$ cat config.mk
export PLATFORM = ihp-sg13g2
export DESIGN_NAME = rv_int_ctrl
export DESIGN_NICKNAME = d
export VERILOG_FILES = /design/src/rtl/rv_int_ctrl.sv
export SDC_FILE = /design/constraint.sdc
export NUM_CORES = 1
export LEC_CHECK = 0
export ABC_AREA = 0
export ABC_CLOCK_PERIOD_IN_PS = 1200
export BUFFER_PORTS_ARGS = -buffer_cell sg13g2_buf_4
export CORE_MARGIN = 22
export CORE_UTILIZATION = 46
export CTS_CLUSTER_SIZE = 4
export DETAILED_ROUTE_END_ITERATION = 16
export GPL_TIMING_DRIVEN = 0
export PLACE_DENSITY = 0.72
export SKIP_CTS_REPAIR_TIMING = 1
export SLEW_MARGIN = 10
export SYNTH_ARGS = -nofsm -noshare
export SYNTH_HDL_FRONTEND = slang
export SYNTH_SLANG_ARGS = --single-unit
$ cat constraint.sdc
create_clock -name clk -period 1.2 [get_ports clk]
set_input_delay 0.12 -clock clk [delete_from_list [all_inputs] [get_ports clk]]
set_output_delay 0.12 -clock clk [all_outputs]
set_load 0.005 [all_outputs]
$ cat src/rtl/rv_int_ctrl.sv
// rtl/rv_int_ctrl.sv - 16-line interrupt controller with mask, edge/level detect, priority and req/ack/EOI FSM
// Optional macro RV_INT_CTRL_SYNC_EN inserts a two-flop synchronizer on int_i.
module rv_int_ctrl #(
    parameter int NUM_SRC = 16,
    parameter int ID_W    = 4
) (
    input  logic            clk,
    input  logic            rst,
    input  logic [15:0]     int_i,
    input  logic            we_i,
    input  logic [3:0]      addr_i,
    input  logic [31:0]     data_i,
    output logic [31:0]     data_o,
    output logic            irq_o,
    output logic [ID_W-1:0] irq_id_o,
    input  logic            irq_ack_i
);
    localparam logic [15:0] SRC_MASK = 16'((32'h1 << NUM_SRC) - 32'h1);

    localparam logic [1:0] ST_IDLE = 2'd0;
    localparam logic [1:0] ST_REQ  = 2'd1;
    localparam logic [1:0] ST_BUSY = 2'd2;

    logic [15:0]     s2;
    logic [15:0]     mask_q, mask_d;
    logic [15:0]     edge_q, edge_d;
    logic [15:0]     pend_q, pend_d;
    logic [15:0]     prev_q, prev_d;
    logic [1:0]      state_q, state_d;
    logic [ID_W-1:0] id_q, id_d;

    logic [15:0]     rise;
    logic [15:0]     pend_vis;
    logic [15:0]     req_vec;
    logic [15:0]     clr;
    logic [ID_W-1:0] low_id;
    logic            wr_mask, wr_edge, wr_pend, wr_eoi;
    logic            ack_take;
    logic            unused_bits;

    assign unused_bits = ^{data_i[31:16], addr_i[1:0]};

`ifdef RV_INT_CTRL_SYNC_EN
    logic [15:0] s1_q, s2_q;

    always_ff @(posedge clk or negedge rst) begin
        if (!rst) begin
            s1_q <= '0;
            s2_q <= '0;
        end else begin
            s1_q <= int_i;
            s2_q <= s1_q;
        end
    end

    assign s2 = s2_q;
`else
    // Lines are already synchronous; hold them at 0 during reset like the flops would be.
    assign s2 = int_i & {16{rst}};
`endif

    assign wr_mask = we_i && (addr_i[3:2] == 2'd0);
    assign wr_edge = we_i && (addr_i[3:2] == 2'd1);
    assign wr_pend = we_i && (addr_i[3:2] == 2'd2);
    assign wr_eoi  = we_i && (addr_i[3:2] == 2'd3);

    assign rise     = s2 & ~prev_q & SRC_MASK;
    assign pend_vis = ((edge_q & pend_q) | (~edge_q & s2)) & SRC_MASK;
    assign req_vec  = pend_vis & mask_q;
    assign ack_take = (state_q == ST_REQ) && irq_ack_i;

    // A new edge in the same cycle as a W1C or ack clear keeps the bit set.
    assign clr    = (wr_pend ? data_i[15:0] : 16'h0) | (ack_take ? (16'h1 << id_q) : 16'h0);
    assign pend_d = edge_q & SRC_MASK & (rise | (pend_q & ~clr));
    assign mask_d = wr_mask ? (data_i[15:0] & SRC_MASK) : mask_q;
    assign edge_d = wr_edge ? (data_i[15:0] & SRC_MASK) : edge_q;
    assign prev_d = s2;

    always_comb begin
        low_id = '0;
        for (int i = NUM_SRC - 1; i >= 0; i--) begin
            if (req_vec[i]) begin
                low_id = ID_W'(i);
            end
        end
    end

    always_comb begin
        state_d = state_q;
        id_d    = id_q;
        case (state_q)
            ST_IDLE: begin
                if (req_vec != 16'h0) begin
                    id_d    = low_id;
                    state_d = ST_REQ;
                end
            end
            ST_REQ: begin
                if (irq_ack_i) begin
                    state_d = ST_BUSY;
                end else if (!req_vec[id_q]) begin
                    state_d = ST_IDLE;
                end
            end
            ST_BUSY: begin
                if (wr_eoi) begin
                    state_d = ST_IDLE;
                end
            end
            default: state_d = ST_IDLE;
        endcase
    end

    always_ff @(posedge clk or negedge rst) begin
        if (!rst) begin
            mask_q  <= '0;
            edge_q  <= '0;
            pend_q  <= '0;
            prev_q  <= '0;
            state_q <= ST_IDLE;
            id_q    <= '0;
        end else begin
            mask_q  <= mask_d;
            edge_q  <= edge_d;
            pend_q  <= pend_d;
            prev_q  <= prev_d;
            state_q <= state_d;
            id_q    <= id_d;
        end
    end

    assign irq_o    = (state_q == ST_REQ);
    assign irq_id_o = id_q;

    always_comb begin
        data_o = 32'h0;
        case (addr_i[3:2])
            2'd0:    data_o = {16'h0, mask_q};
            2'd1:    data_o = {16'h0, edge_q};
            2'd2:    data_o = {16'h0, pend_vis};
            default: data_o = 32'({(state_q == ST_BUSY), id_q});
        endcase
    end

endmodule

# Word-level counts from Yosys, hierarchy flattened
# Cells that the tools add are included.
dict set report word_totals {
  register_bits 70
  inputBits 56
}
dict set report op_classes {
  shifts 1
  reduce_logical 10
  bitwise 13
  n_mux 26
  n_lt_le_gt_ge 1
  n_eq_ne 8
}
# cell count
set op_table {}
lappend op_table {{$and 16x16->16} 7}
lappend op_table {{$mux 4} 16}
lappend op_table {{$not 16->16} 3}
lappend op_table {{$or 16x16->16} 3}
lappend op_table {{$pmux 16 s3} 1}
lappend op_table {{$mux 16} 2}
lappend op_table {{$reduce_bool 16->1} 1}
lappend op_table {{$shl 1x4->16 const A} 1}
lappend op_table {{$mux 2} 4}
lappend op_table {{$eq 2x2->1 const B} 3}
lappend op_table {{$pmux 2 s3} 1}
lappend op_table {{$logic_and 1x1->1} 5}
lappend op_table {{$lt 4x5->1 const B} 1}
lappend op_table {{$bmux 1 s4} 1}
lappend op_table {{$eq 2x1->1 const B} 2}
lappend op_table {{$logic_not 2->1} 2}
lappend op_table {{$ne 2x2->1 const B} 2}
lappend op_table {{$ne 3x3->1 const B} 1}
lappend op_table {{$reduce_and 3->1} 1}
lappend op_table {{$reduce_and 2->1} 1}
lappend op_table {{$mux 1} 1}

# Longest topological paths before layout
# Gate-level depths: netlist of the first run.
dict set report depth {
  ltp_word 20
  depth_mapped 8
  depth_no_buf 6
}

# Worst setup path before layout of the first run
# OpenSTA, ideal clock, no wires.
dict set report synth_path {
  path_kind {reg2reg}
  start {register edge_q[5]}
  end {register id_q[1] (netlist: irq_id_o[1])}
  stages_incl_launch_ff 7
  setup_time_ps 122
  period_less_slack_ps 1146
  path_buffers 0
  arrival_ps 1024
  slack_ps 54
  cell_sequence {dfrbpq_1 nand3b_1 a21oi_2 nor4_2 nand2_2 o21ai_1 mux2_1}
}
dict set report synth_between {
  elab_chain_len 10
}
# item line_no
set synth_rtl {}
lappend synth_rtl {{start: declaration} 26} ;# logic [15:0] edge_q, edge_d;
lappend synth_rtl {{start signal: assignment} 124} ;# edge_q <= edge_d;
lappend synth_rtl {{$not 16->16} 68} ;# assign pend_vis = ((edge_q & pend_q) | (~edge_q & s2)) & SRC_MASK;
lappend synth_rtl {{$and 16x16->16} 68}
lappend synth_rtl {{$or 16x16->16 *} 68}
lappend synth_rtl {{$and 16x16->16 *} 69} ;# assign req_vec = pend_vis & mask_q;
lappend synth_rtl {{$mux 4 (6 in a row)} 82} ;# if (req_vec[i]) begin
lappend synth_rtl {{end signal: assignment} 128} ;# id_q <= id_d;
lappend synth_rtl {{end: declaration} 30} ;# logic [ID_W-1:0] id_q, id_d;
# Mark *: on every way between the ends. The rest lies on a longest branch, timed or not.
# A chain may end at the register's enable or synchronous reset.

# Worst setup path after layout of the first run
dict set report layout_path {
  start {register edge_q[4]}
  end {register id_q[0] (netlist: irq_id_o[0])}
}
dict set report layout_between {
  elab_chain_len 9
}
# item line_no
set layout_rtl {}
lappend layout_rtl {{$not 16->16} 68}
lappend layout_rtl {{$and 16x16->16} 68}
lappend layout_rtl {{$or 16x16->16 *} 68}
lappend layout_rtl {{$and 16x16->16 *} 69}
lappend layout_rtl {{$mux 4 (5 in a row)} 82}
# Marks and branches as above.

==> results.md, run 1 <==
- The maximum clock path buffer count is 2.
- The number of antenna violations at the first check in global routing is 0.
- The final non-filler cell area is 10,200 um2.
- Summed over all failing endpoints, the final setup total negative slack is -164 ps.
- Across the VDD grid, the largest voltage drop is 12.0 mV.
- The global-route usage over all layers is 0.0832.
- The cell type with the largest total area after synthesis is sg13g2_dfrbpq_1.
- The cell area after synthesis is 7460 um2.
- TritonCTS built the clock tree.
- In this run, synthesis produced a sequential element count of 70.
- Measured along the y axis, the die boundary spans 171 um.
- The pin count of the biggest net entering global routing is 17.
- The pre-antenna-repair detailed-routing pass consisted of 4 iterations.
- Setup violations remaining at the end of the flow were counted as 6.
- The number of buffers created by CTS is 17.
- Across all setup checks in the final design, the least slack found is -50.1 ps.
- In this run the core area contains 33 standard-cell rows.
- Based on the critical path, the design can be clocked at up to 0.800 GHz.
- Summed over all layers, the routed wires come to 18,700 um.
- For this run, the number of Yosys warnings is 1.
- Setup repair after global routing could not meet its margin everywhere.
- In the layout the commonest cells are sg13g2_buf_1, sg13g2_nand2_1, sg13g2_inv_1, sg13g2_buf_4, sg13g2_o21ai_1.
- The count of antenna diodes in the layout is 0.
- For this run, the register share of the synthesized area comes to 0.460.
- Clock latency on the worst-skew pair, taken at its later pin, is 340 ps.
- The amount of wire on Metal4 after detailed routing is 891 um.
- The number of top-level pins is 93.
- The post-route fraction of the period consumed by the critical path is 1.04.
- The max-fanout violation count is 1.
- After synthesis, the netlist uses 31 different library cells.
- The global-route wire length before repair is 26,300 um.
- The cell area power density is 748 nW/um2.
- The maximum fanout along the worst path is 5.
- The minimum clock period is 1250 ps.
- The final net count is 715.
- The area overhead of the layout relative to synthesis is 37.2%.
- The sum of routed wire segments on Metal2 is 9500 um.
- The routed design uses 8340 um of Metal3 wire.
- The final clock skew is 4.01 ps.
- The tool flagged a number of max-cap violations equal to 0.
- The synthesized instance count is 465.
- The path class of the tightest hold or removal check is primary input to register.
- The number of tap instances is 0.
- STA puts the critical path data arrival time at 1470 ps.
- The root buffer cell is sg13g2_buf_4.
- The number of H-tree levels is 4.
- The area of the core is 15,900 um2.
- Counting the fill cells in the layout gives 771.
- The flow ran to the end, but the final reports show violations.
- The critical path capture point type is a register.
- Data on the critical path is required at its endpoint by 1420 ps.
- After the first detailed-routing iteration, the DRC count stood at 248.
- Routability-driven placement finished with a final weighted congestion of 0.531.
- By area the synthesized netlist is led by sg13g2_dfrbpq_1, sg13g2_o21ai_1, sg13g2_nand2_1, sg13g2_mux2_1, sg13g2_mux4_1.
- For the pin with the worst max-slew slack, the measured transition is 279 ps.
- The area share of the leading cell type in the synthesized netlist is 0.460.
- Detailed placement ended at an HPWL of 13,900 um.
- The final reports fail on max-fanout violations, negative setup slack.
- The worst relative slew slack is 0.889.
- Port buffering added 57 buffers.
- After detailed routing, the number of vias per cell comes to 5.98.
- The mean area per synthesized cell is 16.0 um2.
- For this configuration, the core starts out at a cell density of 0.470.
- The final routed wire length divided by cell count is 28.1 um.
- The highest routed metal layer is Metal5.
- The area of the die is 29,300 um2.
- The clock net sink count is 70.
- Once detail routing completed, the nets flagged for antenna violations numbered 0.
- The post-place setup slack is -1240 ps.
- The static leakage is 440 nW.
- The DRC violations left is 0.
- Once placement finished, the instance area stood at 8590 um2.
- The clock transition at the registers of the reported paths is 30 ps.
- The primary flip-flop cell chosen by synthesis mapping is sg13g2_dfrbpq_1.
- Of the cells placed in the final design, the portion with a size suffix greater than 1 is 0.222.
- The floorplan step set the die width to 171 um.
- The max-slew violation total from the final report is 0.
- Leaving out fill and tap cells, the most frequent cell in the layout is sg13g2_buf_1.
- The number of global-route vias before repair was 3,747.
- The critical path is of the register to register type.
- The detailed-route via count is 3,989.
- The number of hold-slack violations in the final timing report is 0.
- The startpoint type of the worst setup path is a register.
- The overall power after layout is 7.65 mW.
- After global routing the overflow that remains totals 0.
## critical path, cell delays in order (launching register included)
cell	delay [ps]
sg13g2_dfrbpq_2	200
sg13g2_nand3b_1	130
sg13g2_a21oi_2	110
sg13g2_nor4_2	210
sg13g2_nand2_2	90
sg13g2_o21ai_1	100
sg13g2_buf_2	120
sg13g2_mux2_1	170
## cell usage after synthesis (all sizes together), types with 9 or more instances
master / count
inv: 55
o21ai: 64
dfrbpq: 70
mux2: 20
a21oi: 31
nand3: 18
buf: 36
nand3b: 17
nand2: 74
mux4: 9
and2: 16
## layer usage
metal / up-vias / track usage
Metal3: 164 / 0.139
Metal5: - / 0.000367
Metal2: 1821 / 0.199
Metal4: 2 / 0.000794
Metal1: 2002 / -
## logic make-up after synthesis
| group | Yosys count | synth area share |
|---|---|---|
| AO/OA/AOI/OAI | 111 | 0.155 |
| buffers and inverters | 91 | 0.0927 |
| flip-flops | 70 | 0.460 |
| multiplexers | 29 | 0.0947 |
| other | 1 | 0.000973 |
| AND/OR/NAND/NOR | 163 | 0.197 |
## where the power goes
| group | total [mW] | switching, mW | internal (mW) |
|---|---|---|---|
| Combinational | 2.08 | 0.932 | 1.15 |
| Clock | 1.72 | 0.691 | 1.03 |
| Sequential | 3.85 | 0.188 | 3.66 |
## state kept, by name, indices dropped and copies added, names as in the netlist
name / cells
irq_id_o: 4
edge_q: 16
pend_q: 16
state_q: 2
prev_q: 16
mask_q: 16
## cell type report
class                   count  area (um2)  share of cell area
repair buffers            160        2150               0.210
inverters                  55         299              0.0293
flip-flops and latches     70        3460               0.338
plain buffers              36         403              0.0394
tie cells                  16         116              0.0113
multi-input cells         303        3360               0.328
clock inverters            10        54.4             0.00532
clock buffers              17         392              0.0383
## metrics by stage
step                utilization  hold WS, ps  instances
floorplan                     -          216        480
global placement          0.529          290        537
detailed placement        0.541          291        564
CTS                       0.569        -71.4        591
global route              0.645         61.6        667
finish                    0.645         62.9        667
## path summary, 6_finish.rpt
kind                       startpoint          end  cells past startpoint  slack [ps]
max in group asynchronous         rst   prev_q[13]                      4         470
max reg2reg                 edge_q[4]  irq_id_o[0]                      7         -50
min reg2reg                 edge_q[9]    pend_q[9]                      1         290
min                              we_i    mask_q[0]                      5          60
min in group asynchronous         rst    pend_q[4]                      3          90
max                         edge_q[4]  irq_id_o[0]                      7         -50
No activity file was read; power rests on OpenSTA's default activity.
==> run 2, diff against run 1 <==
--- a/config.mk
+++ b/config.mk
@@ -9,11 +9,11 @@
 export ABC_CLOCK_PERIOD_IN_PS = 1200
 export BUFFER_PORTS_ARGS = -buffer_cell sg13g2_buf_4
 export CORE_MARGIN = 22
-export CORE_UTILIZATION = 46
+export CORE_UTILIZATION = 51
 export CTS_CLUSTER_SIZE = 4
 export DETAILED_ROUTE_END_ITERATION = 16
 export GPL_TIMING_DRIVEN = 0
-export PLACE_DENSITY = 0.72
+export PLACE_DENSITY = 0.79
 export SKIP_CTS_REPAIR_TIMING = 1
 export SLEW_MARGIN = 10
 export SYNTH_ARGS = -nofsm -noshare
==> run 2 against run 1 <==
Net effect: the run still ends with max-fanout violations, negative setup slack unresolved; die area shrank 7.3%; fmax fell by 6.6%; cell count decreased by 0.15%; sequential share of layout area is 0.14 points higher; sequential power about the same; via count increased by 3.2%; final area is 0.32% lower; clock skew decreased by 1.7 ps; critical path type unchanged; largest cell class unchanged.
==> results.md, run 2 (synthesized netlist as in run 1, its figures left out) <==
- The share of the core filled with cells is 0.722 (+0.0776).
- The final clock skew was 2.26 ps (-1.75 ps).
- The slew at the pin with the worst max-slew slack came to 400 ps (+121 ps).
- The violation count after the first detailed-route iteration was 343 (+38%).
- The global-route wire length before repair is 26,900 um (+2.3%).
- The detailed-router iteration count before antenna repair is 5 (+1).
- The pin count of the biggest net entering global routing is 17 (unchanged).
- The critical path buffer and inverter count is 2 (+1).
- The aggregate global routing overflow is 0 (unchanged).
- The wire length reported by the detailed router is 19,300 um (+3.0%).
- The family with the most delay on the worst path is simple AND/OR/NAND/NOR gates.
- The number of top-level pins was 93 (unchanged).
- The largest voltage drop on the vdd net is 21.7 mV (+81%).
- The number of fill cells in the layout was 595 (-23%).
- From synthesis to final layout, the design area changed by 36.8%.
- The post-place setup slack was -1210 ps (+32.4 ps).
- Setup repair after global routing could not meet its margin everywhere.
- The global-route usage over all layers was 0.0899 (+0.00668).
- The maximum fanout along the worst path is 4 (-1).
- The final routed wire length divided by cell count is 29.0 um (+3.1%).
- The number of setup violations in the final report came to 7 (+1).
- The static leakage came to 341 nW (-23%).
- The data required time at the worst endpoint came to 1420 ps (about the same).
- The path class of the lowest-slack min-delay path is primary input to register.
- The number of H-tree levels was 4 (unchanged).
- The chip width was 165 um (-3.7%).
- The flow ran to the end, but the final reports show violations.
- The smallest setup slack after layout was -138 ps (-87.9 ps).
- The area of the die is 27,200 um2 (-7.3%).
- The TritonCTS clock tree is done.
- The peak per-stage delay on the critical path was 210 ps (about the same).
- The port buffer count is 57 (unchanged).
- The number of cell rows is 31 (-6.1%).
- The DRC violations left came to 0 (unchanged).
- The max-slew violation total from the final report came to 0 (unchanged).
- The data arrival time of the critical path came to 1560 ps (+90 ps).
- The post-route fraction of the period consumed by the critical path is 1.12 (+0.0733).
- Leaving out fill and tap cells, the most frequent cell in the layout is sg13g2_buf_1.
- The detailed-route vias per instance is 6.18 (+3.4%).
- The max-fanout violation count came to 1 (unchanged).
- The number of tap instances came to 0 (unchanged).
- The minimum clock period is 1340 ps (+87.9 ps).
- The final net count came to 714 (-0.14%).
- The tightest hold margin is 69.9 ps (+7.04 ps).
- The number of hold-slack violations in the final timing report came to 0 (unchanged).
- The count of max-cap constraint violations was 0 (unchanged).
- The worst setup path is captured at a register.
- The final reports fail on max-fanout violations, negative setup slack.
- The effective utilization at floorplan was 0.528 (+0.0582).
- The count of antenna diodes in the layout was 0 (unchanged).
- The clock net sink count is 70 (unchanged).
- The final weighted congestion of routability-driven global placement is 0.513 (-3.5%).
- The area of the core is 14,100 um2 (-11%).
- STA classifies the critical path startpoint as a register.
- The setup path with the least slack is of type register to register.
- In the layout the commonest cells are sg13g2_buf_1, sg13g2_nand2_1, sg13g2_buf_4.
- The die span in y is 165 um (-3.7%).
- The maximum clock frequency was 0.747 GHz (-6.6%).
- The cell sitting at the root of the clock tree is a sg13g2_buf_4.
- The maximum clock path buffer count is 2 (unchanged).
- The worst-path cell with the longest stage delay is sg13g2_nor4_2.
- The overall power after layout came to 7.62 mW (-0.34%).
- The insertion delay of the later-clocked pin in the worst-skew pair is 340 ps (about the same).
- The clock transition at the registers of the reported paths is 30 ps (about the same).
- The number of buffers created by CTS is 17 (unchanged).
- The number of antenna violations at the first check in global routing is 0 (unchanged).
- The post-route antenna net violation count came to 0 (unchanged).
- The proportion of layout cells with a drive suffix above 1 is 0.218 (-0.00417).
- Traced cell by cell, the critical path runs through nand3b_1, buf_1, a21oi_2, nor4_2, nand2_2, o21ai_1, buf_2, mux2_1.
- The detailed-route via count is 4,117 (+3.2%).
- The worst relative slew slack came to 0.840 (-0.0484).
- The number of global-route vias before repair is 3,890 (+3.8%).
- The total half-perimeter wirelength after legalization and detailed placement is 14,000 um (+0.74%).
- The cell area power density came to 748 nW/um2 (about the same).
[run 2: cell types whose count changed in the layout (fill, tap and decap cells not counted), sizes merged]
cell,change
buf,-1
[run 2: cell type report]
| class | count | area (um2) | share of cell area |
|---|---|---|---|
| Tie cell | 16 | 116 | 0.0114 |
| Clock inverter | 10 | 54.4 | 0.00534 |
| Sequential cell | 70 | 3460 | 0.339 |
| Inverter | 55 | 299 | 0.0294 |
| Timing Repair Buffer | 159 | 2110 | 0.207 |
| Multi-Input combinational cell | 303 | 3350 | 0.328 |
| Clock buffer | 17 | 392 | 0.0384 |
| Buffer | 36 | 419 | 0.0411 |
[run 2: metal layers]
layer   vias up  GRT usage  routed length (um)
Metal1     2002          -                   -
Metal3      204      0.145                8240
Metal4        9    0.00307                1280
Metal2     1902      0.221                9720
Metal5        -          0                  66
[run 2: stage by stage]
stage / area [um2] / setup TNS (ps) / instances
finish: 10200 / -470 / 666
global route: 10200 / -1400 / 666
CTS: 9030 / -30930 / 591
detailed placement: 8590 / -46980 / 564
global placement: 8390 / -13210 / 537
floorplan: 7560 / 0 / 480
[run 2: power by group]
part	total [mW]	internal, mW	switching, mW
clock	1.71	1.03	0.683
combinational	2.05	1.11	0.939
sequential	3.86	3.66	0.201
[run 2: final timing paths]
| kind | depth (start not counted) | slack [ps] | endpoint | from |
|---|---|---|---|---|
| setup / recovery | 8 | -140 | irq_id_o[0] | edge_q[6] |
| hold / removal | 4 | 70 | state_q[1] | addr_i[3] |
| setup reg to reg | 8 | -140 | irq_id_o[0] | edge_q[6] |
| hold reg to reg | 1 | 290 | pend_q[11] | edge_q[11] |
| max in group asynchronous | 3 | 670 | pend_q[12] | rst |
| min in group asynchronous | 3 | 100 | edge_q[3] | rst |
[run 2: worst reg2reg max path: stages (launching register included)]
cell,delay (ps)
sg13g2_dfrbpq_2,200
sg13g2_nand3b_1,110
sg13g2_buf_1,100
sg13g2_a21oi_2,70
sg13g2_nor4_2,210
sg13g2_nand2_2,90
sg13g2_o21ai_1,130
sg13g2_buf_2,140
sg13g2_mux2_1,170
==> run 3, diff against run 2 <==
--- a/config.mk
+++ b/config.mk
@@ -10,6 +10,7 @@
 export BUFFER_PORTS_ARGS = -buffer_cell sg13g2_buf_4
 export CORE_MARGIN = 22
 export CORE_UTILIZATION = 51
+export CTS_BUF_LIST = sg13g2_buf_8
 export CTS_CLUSTER_SIZE = 4
 export DETAILED_ROUTE_END_ITERATION = 16
 export GPL_TIMING_DRIVEN = 0
==> run 3 against run 2 <==
Net effect: the run still ends with max-fanout violations, negative setup slack unresolved; wire length fell by 0.60%; fmax fell by 1.9%; sequential power barely moved; non-clock buffer count fell by 23.
==> results.md, run 3 (synthesized netlist as in run 1, its figures left out) <==
- The flow ran to the end, but the final reports show violations.
- The checks that failed: max-fanout violations, negative setup slack.
- The number of top-level pins is 93 (unchanged).
- Leaving out fill and tap cells, the most frequent cells in the layout are sg13g2_buf_1, sg13g2_nand2_1, sg13g2_dfrbpq_1.
- The area of the die was 27,200 um2 (unchanged).
- The global-route usage over all layers is 0.0899 (about the same).
- The max-fanout violation count is 1 (unchanged).
- The chip width is 165 um (unchanged).
- The slew at the pin with the worst max-slew slack is 334 ps (-66.6 ps).
- The number of antenna violations at the first check in global routing is 0 (unchanged).
- The number of global-route vias before repair came to 3,887 (-0.077%).
- The count of antenna diodes in the layout was 0 (unchanged).
- The setup TNS is -436 ps (+33.6 ps).
- The wire length reported by the detailed router is 19,200 um (-0.60%).
- The worst relative slew slack was 0.867 (+0.0266).
- The aggregate global routing overflow is 0 (unchanged).
- The share of the core filled with cells is 0.690 (-0.0329).
- The final routed wire length divided by cell count is 29.8 um (+3.0%).
- The number of cell rows came to 31 (unchanged).
- The effective utilization at floorplan was 0.528 (unchanged).
- The cell area power density came to 778 nW/um2 (+4.1%).
- The insertion delay of the later-clocked pin in the worst-skew pair was 230 ps (-110 ps).
- The die span in y is 165 um (unchanged).
- The static leakage is 357 nW (+4.7%).
- The number of cells after detailed placement came to 564 (unchanged).
- The most common cell after layout, fill and taps aside is sg13g2_buf_1.
- Walking the worst path, the cells encountered are buf_16, buf_16, buf_16, buf_16, buf_16, buf_16, nand3b_1, buf_1, a21oi_2, nor4_2, nand2_2, o21ai_1, buf_2, mux2_1.
- The number of hold-slack violations in the final timing report is 0 (unchanged).
- The pin count of the biggest net entering global routing is 17 (unchanged).
- The number of tap instances is 0 (unchanged).
- The number of buffers created by CTS is 17 (unchanged).
- The maximum clock frequency is 0.733 GHz (-1.9%).
- The TritonCTS clock tree is done.
- The clock transition at the registers of the reported paths is 30 ps (about the same).
- The area used by sequential logic in the layout is 3440 um2 (-0.73%).
- The detailed-router iteration count before antenna repair is 4 (-1).
- The detailed-route vias per instance was 6.37 (+3.0%).
- The post-route antenna net violation count is 0 (unchanged).
- Tracing the worst setup path back leads to its startpoint at rst.
- The startpoint of the most critical hold path is int_i[8].
- The cell with the most instances on the worst path is sg13g2_buf_16.
- The data arrival time of the critical path is 1470 ps (-90 ps).
- The post-place setup slack is -1210 ps (unchanged).
- The number of H-tree levels is 4 (unchanged).
- The number of fill cells in the layout is 628 (+5.5%).
- Compared with the post-synthesis result, the final layout area differs by 30.6%.
- The final non-filler cell area is 9730 um2 (-4.6%).
- For this design, the slowest cell found on the critical path is sg13g2_nor4_2.
- The count of placed standard cells in the final layout, fillers left out is 643 (-3.5%).
- The critical path capture point type is a register.
- The final net count is 691 (-3.2%).
- The area of the core was 14,100 um2 (unchanged).
- The port buffer count is 57 (unchanged).
- The final clock skew is 3.42 ps (+1.16 ps).
- The number of setup violations in the final report is 6 (-1).
- The proportion of layout cells with a drive suffix above 1 is 0.213 (-0.00465).
- The setup path with the least slack is of type primary input to register.
- The count of max-cap constraint violations is 0 (unchanged).
- The minimum clock period is 1360 ps (+25.5 ps).
- The detailed-route via count is 4,094 (-0.56%).
- The maximum clock path buffer count is 2 (unchanged).
- The path class of the tightest hold or removal check is primary input to register.
- The max-slew violation total from the final report is 0 (unchanged).
- Setup repair after global routing could not meet its margin everywhere.
- In this run the critical register-to-register path is launched from edge_q[6].
- The post-placement cell area is 8590 um2 (unchanged).
- The maximum fanout along the worst path is 8 (+4).
- The DRC violations left is 0 (unchanged).
- The tree is rooted in a sg13g2_buf_8.
- The startpoint type of the worst setup path is a primary input.
- The total half-perimeter wirelength after legalization and detailed placement was 14,000 um (unchanged).
- The data required time at the worst endpoint came to 1310 ps (-110 ps).
- The peak per-stage delay on the critical path is 190 ps (-20 ps).
- The post-route fraction of the period consumed by the critical path is 1.14 (+0.0212).
- The smallest setup slack after layout is -164 ps (-25.5 ps).
- The global-route wire length before repair came to 26,900 um (about the same).
- The total area of multi-input combinational cells is 3350 um2 (+0.16%).
- The largest voltage drop on the vdd net is 17.1 mV (-21%).
- The clock net sink count came to 70 (unchanged).
- The final weighted congestion of routability-driven global placement is 0.513 (unchanged).
- The violation count after the first detailed-route iteration is 312 (-9.0%).
==> run 3: critical path, delay by kind of cell <==
family          cells  cell delay, ps
mux                 1             160
compound gates      2             180
buf+inv             8             650
simple gates        3             350
==> run 3: report_power, final <==
| part | total (mW) | internal [mW] | switching [mW] |
|---|---|---|---|
| registers | 3.87 | 3.64 | 0.223 |
| clock network | 1.74 | 1.05 | 0.685 |
| logic | 1.97 | 1.06 | 0.910 |
| total | 7.57 | 5.76 | 1.82 |
==> run 3: area by class of cell <==
cell class | instances | area share
Buffer | 36 | 0.0414
Clock buffer | 17 | 0.0412
Clock inverter | 10 | 0.00559
Inverter | 55 | 0.0308
Multi-Input combinational cell | 303 | 0.345
Sequential cell | 70 | 0.353
Tie cell | 16 | 0.0119
Timing Repair Buffer | 136 | 0.171
==> run 3: layer usage <==
metal	GRT usage	share of wire	vias up	routed length (um)
Metal1	-	-	1955	-
Metal2	0.221	0.49	1874	9400
Metal3	0.145	0.43	255	8160
Metal4	0.00307	0.082	10	1570
Metal5	0	0.0033	-	63
==> run 3: per-stage QoR <==
| stage | hold WS, ps | power (mW) |
|---|---|---|
| after floorplan | 216 | 4.90 |
| after detailed placement | 293 | 5.59 |
| after global placement | 289 | 5.49 |
| after CTS | 50.1 | 7.32 |
| after global routing | 41.5 | 7.83 |
| final | 58.7 | 7.57 |
==> run 3: final timing paths <==
path / slack (ps) / endpoint / cells after the start
worst max-delay path: -160 / irq_id_o[0] / 14
worst min-delay path: 60 / prev_q[8] / 3
worst max register to register: -120 / irq_id_o[0] / 8
worst min register to register: 300 / pend_q[7] / 1
max in group asynchronous: 530 / prev_q[6] / 4
min in group asynchronous: 120 / prev_q[15] / 2
